**config.mk**
```make
export PLATFORM = ihp-sg13g2
export DESIGN_NAME = sdram_porta_arbiter
export DESIGN_NICKNAME = d
export VERILOG_FILES = /design/src/rtl/sdram_porta_arbiter.sv
export SDC_FILE = /design/constraint.sdc
export NUM_CORES = 1
export LEC_CHECK = 0
export BUFFER_PORTS_ARGS = -buffer_cell sg13g2_buf_2
export CAP_MARGIN = 40
export CORE_MARGIN = 30
export CORE_UTILIZATION = 55
export CTS_CLUSTER_SIZE = 4
export DETAILED_ROUTE_END_ITERATION = 6
export PLACE_DENSITY = 0.88
export SLEW_MARGIN = 10
export SYNTH_ARGS = -nofsm -noshare
export SYNTH_HDL_FRONTEND = slang
export SYNTH_SLANG_ARGS = --single-unit
```
**constraint.sdc**
```tcl
create_clock -name clock -period 1.6 [get_ports clock]
set_input_delay 0.08 -clock clock [delete_from_list [all_inputs] [get_ports clock]]
set_output_delay 0.08 -clock clock [all_outputs]
set_load 0.02 [all_outputs]
```
**src/rtl/sdram_porta_arbiter.sv**
```systemverilog
// SDRAM port A arbiter: queues loader byte writes, issues one per NES slot, then hands port A to the CPU.
// Optional ARB_WRITE_COUNT_EN adds o_wr_count, the number of loader writes launched since LOAD entry.
module sdram_porta_arbiter #(
    parameter int unsigned ADDR_W      = 22,
    parameter int unsigned FIFO_DEPTH  = 4,
    parameter int unsigned SLOT_PHASE  = 3,
    parameter int unsigned HOLD_CYCLES = 255
) (
    input  logic              clock,
    input  logic              R_reset,
    input  logic [1:0]        i_nes_ce,
    input  logic              i_ld_valid,
    input  logic [ADDR_W-1:0] i_ld_addr,
    input  logic [7:0]        i_ld_data,
    output logic              o_ld_ready,
    input  logic              i_ld_done,
    input  logic [ADDR_W-1:0] i_cpu_addr,
    input  logic              i_cpu_we,
    input  logic              i_cpu_oe,
    input  logic [7:0]        i_cpu_dout,
    output logic [ADDR_W+2:0] o_mem_addr,
    output logic              o_mem_we,
    output logic              o_mem_oe,
    output logic [7:0]        o_mem_din,
    output logic              o_nes_reset,
    output logic              o_overflow,
    output logic              o_busy
`ifdef ARB_WRITE_COUNT_EN
    ,
    output logic [ADDR_W:0]   o_wr_count
`endif
);

    localparam int unsigned PTR_W   = $clog2(FIFO_DEPTH);
    localparam int unsigned CNT_W   = PTR_W + 1;
    localparam int unsigned ENTRY_W = ADDR_W + 8;
    localparam logic [7:0]  HOLD_INIT = 8'(HOLD_CYCLES);

    typedef enum logic [1:0] {
        S_LOAD  = 2'd0,
        S_DRAIN = 2'd1,
        S_HOLD  = 2'd2,
        S_RUN   = 2'd3
    } state_t;

    state_t              r_state;
    logic [ENTRY_W-1:0]  r_fifo [FIFO_DEPTH];
    logic [PTR_W-1:0]    r_wr_ptr;
    logic [PTR_W-1:0]    r_rd_ptr;
    logic [CNT_W-1:0]    r_count;
    logic                r_wr_we;
    logic [ADDR_W-1:0]   r_wr_addr;
    logic [7:0]          r_wr_data;
    logic                r_overflow;
    logic [7:0]          r_hold;
    logic                r_ld_done_q;
`ifdef ARB_WRITE_COUNT_EN
    logic [ADDR_W:0]     r_wr_count;
`endif

    logic w_ld_fall;
    logic w_full;
    logic w_empty;
    logic w_slot;
    logic w_launch;
    logic w_push;
    logic w_pop;
    logic w_run;

    assign w_ld_fall = r_ld_done_q & ~i_ld_done;
    assign w_full    = (r_count == CNT_W'(FIFO_DEPTH));
    assign w_empty   = (r_count == '0);
    assign w_slot    = (i_nes_ce == 2'(SLOT_PHASE));
    assign w_launch  = w_slot & ((r_state == S_LOAD) | (r_state == S_DRAIN));
    assign w_push    = (r_state == S_LOAD) & i_ld_valid & ~w_full;
    assign w_pop     = w_launch & ~w_empty;
    assign w_run     = (r_state == S_RUN);

    // Loader write FIFO storage; pointers live in the control block below
    always_ff @(posedge clock) begin
        if (w_push) begin
            r_fifo[r_wr_ptr] <= {i_ld_addr, i_ld_data};
        end
    end

    always_ff @(posedge clock) begin
        if (R_reset) begin
            r_state     <= S_LOAD;
            r_wr_ptr    <= '0;
            r_rd_ptr    <= '0;
            r_count     <= '0;
            r_wr_we     <= 1'b0;
            r_wr_addr   <= '0;
            r_wr_data   <= '0;
            r_overflow  <= 1'b0;
            r_hold      <= HOLD_INIT;
            r_ld_done_q <= 1'b1;
`ifdef ARB_WRITE_COUNT_EN
            r_wr_count  <= '0;
`endif
        end else begin
            r_ld_done_q <= i_ld_done;
            // A full FIFO drops the byte even when a pop frees a slot this cycle
            if (i_ld_valid && w_full) begin
                r_overflow <= 1'b1;
            end
            if (w_ld_fall) begin
                r_state   <= S_LOAD;
                r_wr_ptr  <= '0;
                r_rd_ptr  <= '0;
                r_count   <= '0;
                r_wr_we   <= 1'b0;
                r_wr_addr <= '0;
                r_wr_data <= '0;
                r_hold    <= HOLD_INIT;
`ifdef ARB_WRITE_COUNT_EN
                r_wr_count <= '0;
`endif
            end else begin
                if (w_push) begin
                    r_wr_ptr <= r_wr_ptr + PTR_W'(1);
                end
                if (w_pop) begin
                    r_rd_ptr <= r_rd_ptr + PTR_W'(1);
                end
                if (w_push && !w_pop) begin
                    r_count <= r_count + CNT_W'(1);
                end else if (!w_push && w_pop) begin
                    r_count <= r_count - CNT_W'(1);
                end
                // Write register holds for a whole nes_ce period, until the next slot
                if (w_launch) begin
                    r_wr_we <= ~w_empty;
                    if (!w_empty) begin
                        {r_wr_addr, r_wr_data} <= r_fifo[r_rd_ptr];
                    end
                end
`ifdef ARB_WRITE_COUNT_EN
                if (w_pop && (r_wr_count != '1)) begin
                    r_wr_count <= r_wr_count + (ADDR_W+1)'(1);
                end
`endif
                case (r_state)
                    S_LOAD: begin
                        if (i_ld_done) begin
                            r_state <= S_DRAIN;
                        end
                    end
                    S_DRAIN: begin
                        // Leave on the edge that retires the last write
                        if (w_empty && (!r_wr_we || w_slot)) begin
                            r_state <= S_HOLD;
                        end
                    end
                    S_HOLD: begin
                        r_hold <= r_hold - 8'd1;
                        if (r_hold == 8'd1) begin
                            r_state <= S_RUN;
                        end
                    end
                    default: begin
                    end
                endcase
            end
        end
    end

    // CPU owns the port combinationally once running
    assign o_mem_addr  = w_run ? {3'b000, i_cpu_addr} : {3'b000, r_wr_addr};
    assign o_mem_we    = w_run ? i_cpu_we   : r_wr_we;
    assign o_mem_din   = w_run ? i_cpu_dout : r_wr_data;
    assign o_mem_oe    = w_run & i_cpu_oe;
    assign o_nes_reset = ~w_run;
    assign o_busy      = ~w_run;
    assign o_ld_ready  = ~w_full;
    assign o_overflow  = r_overflow;
`ifdef ARB_WRITE_COUNT_EN
    assign o_wr_count  = r_wr_count;
`endif

endmodule

```
==> results of run 1 <==
-- cells by family (layout without fill, tap and decap cells) --
kind of cell,after synthesis,in the layout,synth area share (%)
other,2,173,0.0982
xor gates and xnor gates,4,4,0.393
and+or+nand+nor,125,125,7.24
DFF,170,170,56.4
buffers and inverters,59,258,6.36
muxes,183,183,26.5
AOI/OAI and AO/OA,48,48,3.03
-- final cells by class --
| class | count | area, sq um | area share [%] |
|---|---|---|---|
| clock inverter | 10 | 54.4 | 0.292 |
| multi-input combinational | 360 | 5500 | 29.5 |
| tie | 173 | 1260 | 6.73 |
| clock buffer | 49 | 1500 | 8.07 |
| timing repair buffer | 191 | 1960 | 10.5 |
| sequential | 170 | 8330 | 44.7 |
| inverter | 8 | 45.4 | 0.243 |
-- timing repair --
action,in CTS,in global routing
hold buffers,33,0
pin swaps,0,1
endpoints found under the hold margin,124,0
endpoints found under the setup margin,8,44
gates resized for setup,1,3
setup buffers,0,2
-- flip-flops by register name (all words and copies together) (netlist names) --
signal       flops
r_ld_done_q      1
r_hold           8
r_fifo         120
r_wr_we          1
o_overflow       1
r_state          2
r_wr_ptr         2
r_count          3
r_wr_addr       22
r_wr_data        8
r_rd_ptr         2
-- stage by stage --
stage	cell area (sq um)	hold slack (ns)	util, %
after global placement	16500	0.222	62.1
after detailed placement	16500	0.230	62.1
final	18600	0.0569	70.1
after CTS	18600	0.0291	70.0
after floorplan	16000	0.136	-
after global routing	18600	0.0377	70.1
-- final timing paths --
path | from | endpoint | slack [ns]
max | r_count[0] | r_fifo[3][29] | 0.12
min | i_ld_valid | r_count[0] | 0.06
max reg2reg | r_count[0] | r_fifo[3][29] | 0.12
min reg2reg | r_wr_addr[8] | r_wr_addr[8] | 0.30
-- metal layers --
metal,vias up,routed length [um],part of all wire (%),global-route usage (%)
Metal4,0,448,1.7,0.128
Metal5,-,0,0,0
Metal1,2836,-,-,-
Metal2,2311,15200,57,18.4
Metal3,56,11300,42,10.8
-- layout by cell type (no fill, tap or decap), types with 3 or more instances in the layout --
master	n
dfrbpq_1	170
tiehi	170
mux2_1	153
buf_2	115
nand2_1	69
buf_1	38
a21oi_1	37
buf_8	36
dlygate4sd3_1	33
mux4_1	30
inv_1	17
buf_16	16
nor2_1	8
o21ai_1	8
nand4_1	7
nand3_1	7
or2_1	6
nor2b_1	4
nand3b_1	4
nor3_1	4
xnor2_1	3
tielo	3
-- power breakdown --
part | internal (W) | total, W | switching [W]
Clock | 0.00298 | 0.00437 | 0.00139
Sequential | 0.00661 | 0.00684 | 0.000236
Combinational | 0.000592 | 0.000923 | 0.000331
Total | 0.0102 | 0.0121 | 0.00196
-- worst min-delay path, cell delays in order --
cell and delay (ns):
buf_2 0.09, nand2_2 0.06, nor3_1 0.05, mux2_1 0.11
==> metrics.md, run 1 <==
| Metric | Value |
|---|---|
| Status | finished with violations |
| Failing checks | max-fanout violations |
| Worst Setup End Kind | flop |
| Total Routing Usage GR | 7.13% |
| Post-synth top area cell | dfrbpq_1 |
| CORE AREA | 26600 sq um |
| DRC Markers | 0 |
| Via count | 5203 |
| Max-Cap Viols | 0 |
| Tap cells | 0 |
| CP arrival | 1.73 ns |
| First drt pass iteration count | 4 |
| CTS Root Cell | buf_8 |
| Number of stages on the worst setup path | 6 |
| Row count | 43 |
| Power, Total | 0.0121 W |
| Die ar. | 50100 sq um |
| RSZ-0062 raised after global routing | false |
| Place WS | 0.0306 ns |
| Kind of critical path | flop to flop |
| IO Port Bufs | 103 |
| YS warnings | 1 |
| Leak | 652 nW |
| Die height | 224 um |
| Final worst path period share | 92.7% |
| Sink Count | 170 |
| Max stage delay on crit path | 0.30 ns |
| First-pass GRT wire length | 41200 um |
| Vias per cell | 5.41 |
| Most common cell in the netlist | dfrbpq_1 |
| Final setup TNS | 0 ns |
| Setup ws final | 0.117 ns |
| Max-fanout violation count | 1 |
| Cell count after placement | 867 |
| CP Max Fanout | 8 |
| DRT antenna net count | 0 |
| CP Launch Type | flop |
| Synth top area share | 56.4% |
| Fraction of layout cells with a size suffix above 1 | 18.3% |
| Reg2reg path depth | 6 |
| Initial core utilization | 55.5% |
| Fin nets | 1021 |
| Routed len/inst | roughly 28 um |
| Post-Layout Cell Count | 961 |
| Hold Violations, Final | 0 |
| Area grow syn2layout | 26.2% |
| WP data required | 1.85 ns |
| Commonest cells post-synth | dfrbpq_1 (170), mux2_1 (153), nand2_1 (70), a21oi_1 (37), mux4_1 (30) |
| Worst path slowest cell | nor4_2 |
| 1st-iter DRT viols | 230 |
| Clock Tree Buf Depth | 3 |
| TritonCTS Buffers | 49 |
| Register bit total from synthesis | 170 |
| Detailed Route WL | about 27000 um |
| Period minus WS final | between 1 and 1.5 ns |
| Fmax | 0.675 GHz |
| H-Tree Level Count | 5 |
| Pins Over Slew Limit | 0 |
| Reg clk slew, reported paths | about 0.030 ns |
| Unique masters post-synth | 36 |
| Sequential-to-total area share from yosys stat | 56.4% |
| Power per cell area | ~650 nW/um^2 |
| Area contributors post-synth | dfrbpq_1 (56%), mux2_1 (19%), mux4_1 (7.7%), nand2_1 (3.4%), buf_16 (2.8%) |
| Routability congestion estimate | 0.523 |
| Delay-heaviest family, CP | simple AND/OR/NAND/NOR gates |
| Buffers & Inverters on Critical Path | 2 |
| Synth Instances | around 590 |
| Worst skew pair latency | 0.37 ns |
| Slew margin rel. | 85.2% |
| Io pins | 107 |
| Avg Inst Size Synth | 25.0 sq um |
| Total gr overflow | 0 |
| Ys flop type | dfrbpq_1 |
| Worst hold path stage count | 4 |
| Hold Crit Class | primary input to flop |
| Worst slew pin tran | 0.371 ns |
| Worst Skew | 0.00740 ns |
| Antenna violations before repair | 0 |
| Mapped cell area | between 10000 and 15000 sq um |
| Setup violations, final | 0 |
| Fill cells | between 1000 and 1500 |
| Die Span X | roughly 220 um |
| Worst path cell trace | nor2_1 -> and2_1 -> nor4_2 -> buf_1 -> buf_8 -> mux2_1 |
| Detailed placement HPWL | 19800 um |
| N_diodes | 0 |
| Largest net degree at the start of global routing | 17 |
| Max VDD drop | 6.71 mV |
| Vias in the first global route | 5808 |
| CTS tree | done |
Power figures use the tool's default switching activity.
==> run 2, diff against run 1 <==
--- a/config.mk
+++ b/config.mk
@@ -7,11 +7,11 @@
 export LEC_CHECK = 0
 export BUFFER_PORTS_ARGS = -buffer_cell sg13g2_buf_2
 export CAP_MARGIN = 40
-export CORE_MARGIN = 30
-export CORE_UTILIZATION = 55
+export CORE_MARGIN = 20
+export CORE_UTILIZATION = 40
 export CTS_CLUSTER_SIZE = 4
 export DETAILED_ROUTE_END_ITERATION = 6
-export PLACE_DENSITY = 0.88
+export PLACE_DENSITY = 0.7
 export SLEW_MARGIN = 10
 export SYNTH_ARGS = -nofsm -noshare
 export SYNTH_HDL_FRONTEND = slang
==> run 2 against run 1 <==
Compared with the run above: the run still ends with max-fanout violations unresolved; clock skew up 0.00084 ns; global-route usage down 0.85 points; clock-buffer cell count is the same; critical path depth unchanged; register-to-register slack gained 0.06 ns; highest routed layer unchanged.
==> metrics.md, run 2 (synthesis gave the netlist of run 1 again) <==
| Metric | Value |
|---|---|
| H-Tree Level Count | 5 (unchanged) |
| First drt pass iteration count | 4 (unchanged) |
| CORE AREA | 36300 sq um (was 26600 sq um) |
| Routed len/inst | 26.2 um (was 28.0 um) |
| Design area | 18700 sq um (was 18600 sq um) |
| CP endpoint | o_mem_addr[13] (was r_fifo[3][29]) |
| Final Util | 51.5% (was 70.1%) |
| WP data required | 1.52 ns (was 1.85 ns) |
| CP Max Fanout | 8 (unchanged) |
| Status | finished with violations (unchanged) |
| Max-fanout violation count | 1 (unchanged) |
| Largest net degree at the start of global routing | 17 (unchanged) |
| Metal2 Wirelength | 13600 um (was 15200 um) |
| CP Launch Type | flop (unchanged) |
| R2R Setup Slk | 0.18 ns (was 0.12 ns) |
| Reg2reg path depth | 7 (was 6) |
| Commonest non-fill, non-tap cells in the layout | dfrbpq_1 (170), tiehi (170), mux2_1 (153), buf_2 (118), nand2_1 (69) (was dfrbpq_1 (170), tiehi (170), mux2_1 (153), buf_2 (115), nand2_1 (69)) |
| Max-Cap Viols | 0 (unchanged) |
| Row count | 50 (was 43) |
| Max stage delay on crit path | 0.19 ns (was 0.30 ns) |
| RSZ-0062 raised after global routing | false (unchanged) |
| Final setup TNS | 0 ns (unchanged) |
| DRC Markers | 0 (unchanged) |
| Fraction of layout cells with a size suffix above 1 | 18.5% (was 18.3%) |
| IO Port Bufs | 103 (unchanged) |
| DRT antenna net count | 0 (unchanged) |
| Hold Crit Class | primary input to flop (unchanged) |
| Slew margin rel. | 88.6% (was 85.2%) |
| Clock network power share | 36.1% (was 36.0%) |
| Detailed placement HPWL | 19100 um (was 19800 um) |
| Via count | 5112 (was 5203) |
| N_diodes | 0 (unchanged) |
| Power, Total | 0.0121 W (about the same) |
| Routability congestion estimate | 0.504 (was 0.523) |
| CP arrival | 1.36 ns (was 1.73 ns) |
| 1st-iter DRT viols | 121 (was 230) |
| Total gr overflow | 0 (unchanged) |
| Worst Skew | 0.00824 ns (was 0.00740 ns) |
| Kind of critical path | flop to output pin (was flop to flop) |
| DR WL Metal4 | 101 um (was 448 um) |
| Flop pwr share | 56.4% (about the same) |
| Fill cells | 1962 (was 1079) |
| Delay-heaviest family, CP | buffers and inverters (was simple AND/OR/NAND/NOR gates) |
| Period minus WS final | 1.44 ns (was 1.48 ns) |
| Max VDD drop | 6.90 mV (was 6.71 mV) |
| Largest register FFs | 120 (unchanged) |
| Leak | 1230 nW (was 652 nW) |
| Vias per cell | 5.29 (was 5.41) |
| Combinational Power Share | 7.5% (was 7.6%) |
| Failing checks | max-fanout violations (unchanged) |
| Io pins | 107 (unchanged) |
| Die ar. | 53900 sq um (was 50100 sq um) |
| Top Metal Used | Metal4 (unchanged) |
| TritonCTS Buffers | 49 (unchanged) |
| Power per cell area | 649 nW/um^2 (was 651 nW/um^2) |
| Metal3 Wirelength | 11500 um (was 11300 um) |
| Hold Violations, Final | 0 (unchanged) |
| Largest Register | r_fifo (unchanged) |
| Vias in the first global route | 5762 (was 5808) |
| Place WS | 0.184 ns (was 0.0306 ns) |
| Fin nets | 1026 (was 1021) |
| Antenna violations before repair | 0 (unchanged) |
| Area grow syn2layout | 26.4% (was 26.2%) |
| Reg clk slew, reported paths | 0.03 ns (about the same) |
| Area after DPL | 16600 sq um (was 16500 sq um) |
| Clock Tree Buf Depth | 3 (unchanged) |
| Initial core utilization | 40.7% (was 55.5%) |
| Worst path cell trace | buf_2 -> nand2_2 -> buf_2 -> buf_1 -> mux2_1 -> buf_2 (was nor2_1 -> and2_1 -> nor4_2 -> buf_1 -> buf_8 -> mux2_1) |
| Largest registers | r_fifo x120, r_wr_addr x22 (unchanged) |
| Setup ws final | 0.162 ns (was 0.117 ns) |
| Die Span X | 232 um (was 224 um) |
| Final worst path period share | 89.9% (was 92.7%) |
| CTS Root Cell | buf_8 (unchanged) |
| Pins Over Slew Limit | 0 (unchanged) |
| Tap cells | 0 (unchanged) |
| Worst slew pin tran | 0.286 ns (was 0.371 ns) |
| Worst path slowest cell | mux2_1 (was nor4_2) |
| Switching portion of total power | 16.0% (was 16.1%) |
| Worst skew pair latency | 0.37 ns (about the same) |
| Detailed Route WL | 25300 um (was 26900 um) |
| Worst reg2reg endpoint | r_fifo[0][21] (was r_fifo[3][29]) |
| Total Routing Usage GR | 6.28% (was 7.13%) |
| Cell-internal power | 0.0102 W (about the same) |
| Switching pwr | 0.00195 W (was 0.00196 W) |
| Fmax | 0.695 GHz (was 0.675 GHz) |
| Number of stages on the worst setup path | 6 (unchanged) |
| Origin of the worst setup path | r_state[0] (was r_count[0]) |
| Buffers & Inverters on Critical Path | 4 (was 2) |
| Die height | 232 um (was 224 um) |
| CTS tree | done (unchanged) |
| Most frequent CP cell | buf_2 |
| First-pass GRT wire length | 39400 um (was 41200 um) |
| Setup violations, final | 0 (unchanged) |
| Worst R2R Start | r_count[0] (unchanged) |
| Sink Count | 170 (unchanged) |
| Worst Setup End Kind | output pin (was flop) |
==> run 2: cell count changes in the layout (fill, tap and decap cells not counted) <==
cell,before,now
buf_2,115,118
buf_1,38,40
==> run 2: worst min-delay path by stage <==
| stage | startpoint | endpoint | slack (ns) | depth (start not counted) |
|---|---|---|---|---|
| finish | i_nes_ce[0] | r_state[1] | 0.05 | 5 |
| global route | i_nes_ce[0] | r_state[1] | 0.04 | 5 |
| CTS | i_nes_ce[0] | r_state[1] | 0.03 | 5 |
| detailed placement | R_reset | o_overflow | 0.22 | 2 |
| global placement | R_reset | o_overflow | 0.22 | 2 |
| floorplan | R_reset | o_overflow | 0.14 | 1 |
==> run 2: final cells by class <==
class,instances,area (sq um),area share (%)
tie,173,1260,6.72
sequential,170,8330,44.6
clock inverter,10,54.4,0.291
timing repair buffer,196,2000,10.7
inverter,8,45.4,0.243
multi-input combinational,360,5500,29.4
clock buffer,49,1500,8.05
==> run 2: layer usage <==
layer	GRT usage (%)	up-vias
Metal3	10.5	20
Metal1	-	2848
Metal4	0	0
Metal5	0	-
Metal2	15.1	2244
==> run 2: power groups by stage <==
stage | Sequential (W) | Clock (W) | Combinational, W
2_1_floorplan | 0.00679 | 0 | 0.000737
3_3_place_gp | 0.00688 | 0 | 0.000837
3_5_place_dp | 0.00689 | 0 | 0.000850
4_1_cts | 0.00685 | 0.00443 | 0.000913
5_1_grt | 0.00689 | 0.00463 | 0.000996
6_report | 0.00684 | 0.00438 | 0.000911
==> run 2: stage by stage <==
step           hold WS (ns)  std cells
6_report             0.0479        966
5_1_grt              0.0400        966
4_1_cts              0.0293        966
3_5_place_dp          0.224        874
3_3_place_gp          0.219        874
2_1_floorplan         0.136        762
==> run 2: timing repair <==
action,in CTS,in global routing
endpoints found under the hold margin,124,0
endpoints found under the setup margin,20,20
hold buffers,33,0
resized for setup,4,2
pin swaps,0,0
setup buffers,0,0
==> run 2: tightest hold or removal path: cells and delay by family <==
kind / cells / cell delay [ns]
buffers and inverters: 1 / 0.06
AOI/OAI and AO/OA: 1 / 0.06
and+or+nand+nor: 3 / 0.17
==> run 3, diff against run 2 <==
--- a/config.mk
+++ b/config.mk
@@ -12,6 +12,7 @@
 export CTS_CLUSTER_SIZE = 4
 export DETAILED_ROUTE_END_ITERATION = 6
 export PLACE_DENSITY = 0.7
+export SETUP_SLACK_MARGIN = 0.2
 export SLEW_MARGIN = 10
 export SYNTH_ARGS = -nofsm -noshare
 export SYNTH_HDL_FRONTEND = slang
==> run 3 against run 2 <==
Compared with the run above: critical path type is now flop to flop; the flow still finishes with violations (max-fanout violations); clock power hardly changed; critical path depth is the same; sequential share of layout area fell by 0.40 points; non-clock buffer count up 6; worst setup slack gained 0.12 ns; first-iteration DRC count up 21%; flip-flop and latch count unchanged; hold slack lost 0.0032 ns; combinational power grew 2%; register-to-register slack gained 0.099 ns; final area increased by 0.90%; cell count up 0.62%.
==> metrics.md, run 3 (synthesis gave the netlist of run 1 again) <==
| Metric | Value |
|---|---|
| Status | finished with violations (unchanged) |
| Failing checks | max-fanout violations (unchanged) |
| Die Span X | 232 um (unchanged) |
| Fill cells | 1948 (was 1962) |
| Detailed Route WL | 25300 um (about the same) |
| Power, Total | 0.0121 W (about the same) |
| RSZ-0062 raised after global routing | false (unchanged) |
| Largest registers | r_fifo x120, r_wr_addr x22 (unchanged) |
| CORE AREA | 36300 sq um (unchanged) |
| Reg2reg path depth | 6 (was 7) |
| Routability congestion estimate | 0.504 (unchanged) |
| DRT antenna net count | 0 (unchanged) |
| Pins Over Slew Limit | 0 (unchanged) |
| Routed len/inst | 26.1 um (was 26.2 um) |
| CP endpoint | r_fifo[3][28] (was o_mem_addr[13]) |
| TritonCTS Buffers | 49 (unchanged) |
| Origin of the worst setup path | r_count[0] (was r_state[0]) |
| CTS tree | done (unchanged) |
| Total gr overflow | 0 (unchanged) |
| Antenna violations before repair | 0 (unchanged) |
| Worst skew pair latency | 0.37 ns (about the same) |
| IO Port Bufs | 103 (unchanged) |
| Via count | 5152 (was 5112) |
| Hold Violations, Final | 0 (unchanged) |
| N_diodes | 0 (unchanged) |
| Total Routing Usage GR | 6.29% (was 6.28%) |
| Worst slew pin tran | 0.285 ns (was 0.286 ns) |
| Max-Cap Viols | 0 (unchanged) |
| 1st-iter DRT viols | 146 (was 121) |
| Vias per cell | 5.30 (was 5.29) |
| Leak | 1230 nW (about the same) |
| CP Max Fanout | 8 (unchanged) |
| Hold Crit Class | primary input to flop (unchanged) |
| Max-fanout violation count | 1 (unchanged) |
| Clock Tree Buf Depth | 3 (unchanged) |
| Worst hold margin | 0.0448 ns (was 0.0479 ns) |
| Fin nets | 1032 (was 1026) |
| Fmax | 0.757 GHz (was 0.695 GHz) |
| R2R Setup Slk | 0.28 ns (was 0.18 ns) |
| Detailed placement HPWL | 19100 um (unchanged) |
| Period minus WS final | 1.32 ns (was 1.44 ns) |
| Die height | 232 um (unchanged) |
| Worst R2R Start | r_count[0] (unchanged) |
| Row count | 50 (unchanged) |
| WP data required | 1.85 ns (was 1.52 ns) |
| Sink Count | 170 (unchanged) |
| Kind of critical path | flop to flop (was flop to output pin) |
| Vias in the first global route | 5767 (was 5762) |
| Worst Skew | 0.00780 ns (was 0.00824 ns) |
| DR WL Metal4 | 189 um (was 101 um) |
| Setup violations, final | 0 (unchanged) |
| First drt pass iteration count | 4 (unchanged) |
| Reg clk slew, reported paths | 0.03 ns (about the same) |
| Metal2 Wirelength | 13600 um (about the same) |
| CP arrival | 1.57 ns (was 1.36 ns) |
| CTS Root Cell | buf_8 (unchanged) |
| CP Launch Type | flop (unchanged) |
| H-Tree Level Count | 5 (unchanged) |
| Final worst path period share | 82.5% (was 89.9%) |
| First-pass GRT wire length | 39500 um (was 39400 um) |
| Final setup TNS | 0 ns (unchanged) |
| Largest Register | r_fifo (unchanged) |
| Fraction of layout cells with a size suffix above 1 | 19.7% (was 18.5%) |
| DRC Markers | 0 (unchanged) |
| Tap cells | 0 (unchanged) |
| Area grow syn2layout | 27.6% (was 26.4%) |
| Largest register FFs | 120 (unchanged) |
| Slew margin rel. | 88.6% (about the same) |
| Worst reg2reg endpoint | r_fifo[3][28] (was r_fifo[0][21]) |
| Worst Setup End Kind | flop (was output pin) |
| Metal3 Wirelength | 11500 um (about the same) |
| Power per cell area | 644 nW/um^2 (was 649 nW/um^2) |
| Commonest non-fill, non-tap cells in the layout | dfrbpq_1 (170), tiehi (170), mux2_1 (153), buf_2 (119), nand2_1 (69) (was dfrbpq_1 (170), tiehi (170), mux2_1 (153), buf_2 (118), nand2_1 (69)) |
| Io pins | 107 (unchanged) |
| Initial core utilization | 40.7% (unchanged) |
| Largest net degree at the start of global routing | 17 (unchanged) |
| Die ar. | 53900 sq um (unchanged) |
| Top Metal Used | Metal4 (unchanged) |
| Max VDD drop | 5.77 mV (was 6.90 mV) |
[run 3: repair_timing]
action | in CTS | in global routing
hold buffers | 33 | 0
setup endpoints to repair | 41 | 114
pin swaps | 0 | 2
setup buffers | 0 | 6
resized for setup | 14 | 16
endpoints found under the hold margin | 124 | 0
[run 3: worst min-delay path by stage]
stage / from / end / cells past startpoint / slack (ns)
floorplan: R_reset / o_overflow / 1 / 0.14
global placement: R_reset / o_overflow / 2 / 0.22
detailed placement: R_reset / o_overflow / 2 / 0.22
CTS: i_nes_ce[0] / r_state[1] / 5 / 0.03
global route: i_nes_ce[0] / r_state[1] / 5 / 0.04
finish: i_nes_ce[0] / r_state[1] / 5 / 0.04
[run 3: per-layer routing]
layer	GRT usage, %	vias to the layer above
Metal1	-	2862
Metal2	15.1	2258
Metal3	10.5	32
Metal4	0	0
Metal5	0	-
[run 3: report_power, final]
part | internal [W] | switching (W) | total [W]
logic | 0.000606 | 0.000319 | 0.000925
clock network | 0.00298 | 0.00140 | 0.00438
registers | 0.00661 | 0.000232 | 0.00684
[run 3: metrics by stage]
stage / setup slack, ns / util (%) / cells / area [sq um]
floorplan: 0.485 / - / 762 / 16000
global placement: 0.231 / 45.7 / 874 / 16600
detailed placement: 0.184 / 45.7 / 874 / 16600
CTS: 0.199 / 51.6 / 966 / 18700
global route: 0.190 / 52.0 / 972 / 18900
finish: 0.279 / 52.0 / 972 / 18900
[run 3: critical path, cell delays in order (launching register included)]
cell and delay (ns):
dfrbpq_1 0.26, nor2_1 0.07, and2_1 0.15, nor4_2 0.15
buf_1 0.17, buf_2 0.22, mux2_1 0.19
[run 3: area by class of cell]
cell class                      instances  area, sq um  area share [%]
Clock buffer                           49         1500            7.98
Clock inverter                         10         54.4           0.289
Inverter                                8         45.4           0.241
Multi-Input combinational cell        360         5500            29.2
Sequential cell                       170         8330            44.2
Tie cell                              173         1260            6.66
Timing Repair Buffer                  202         2160            11.5
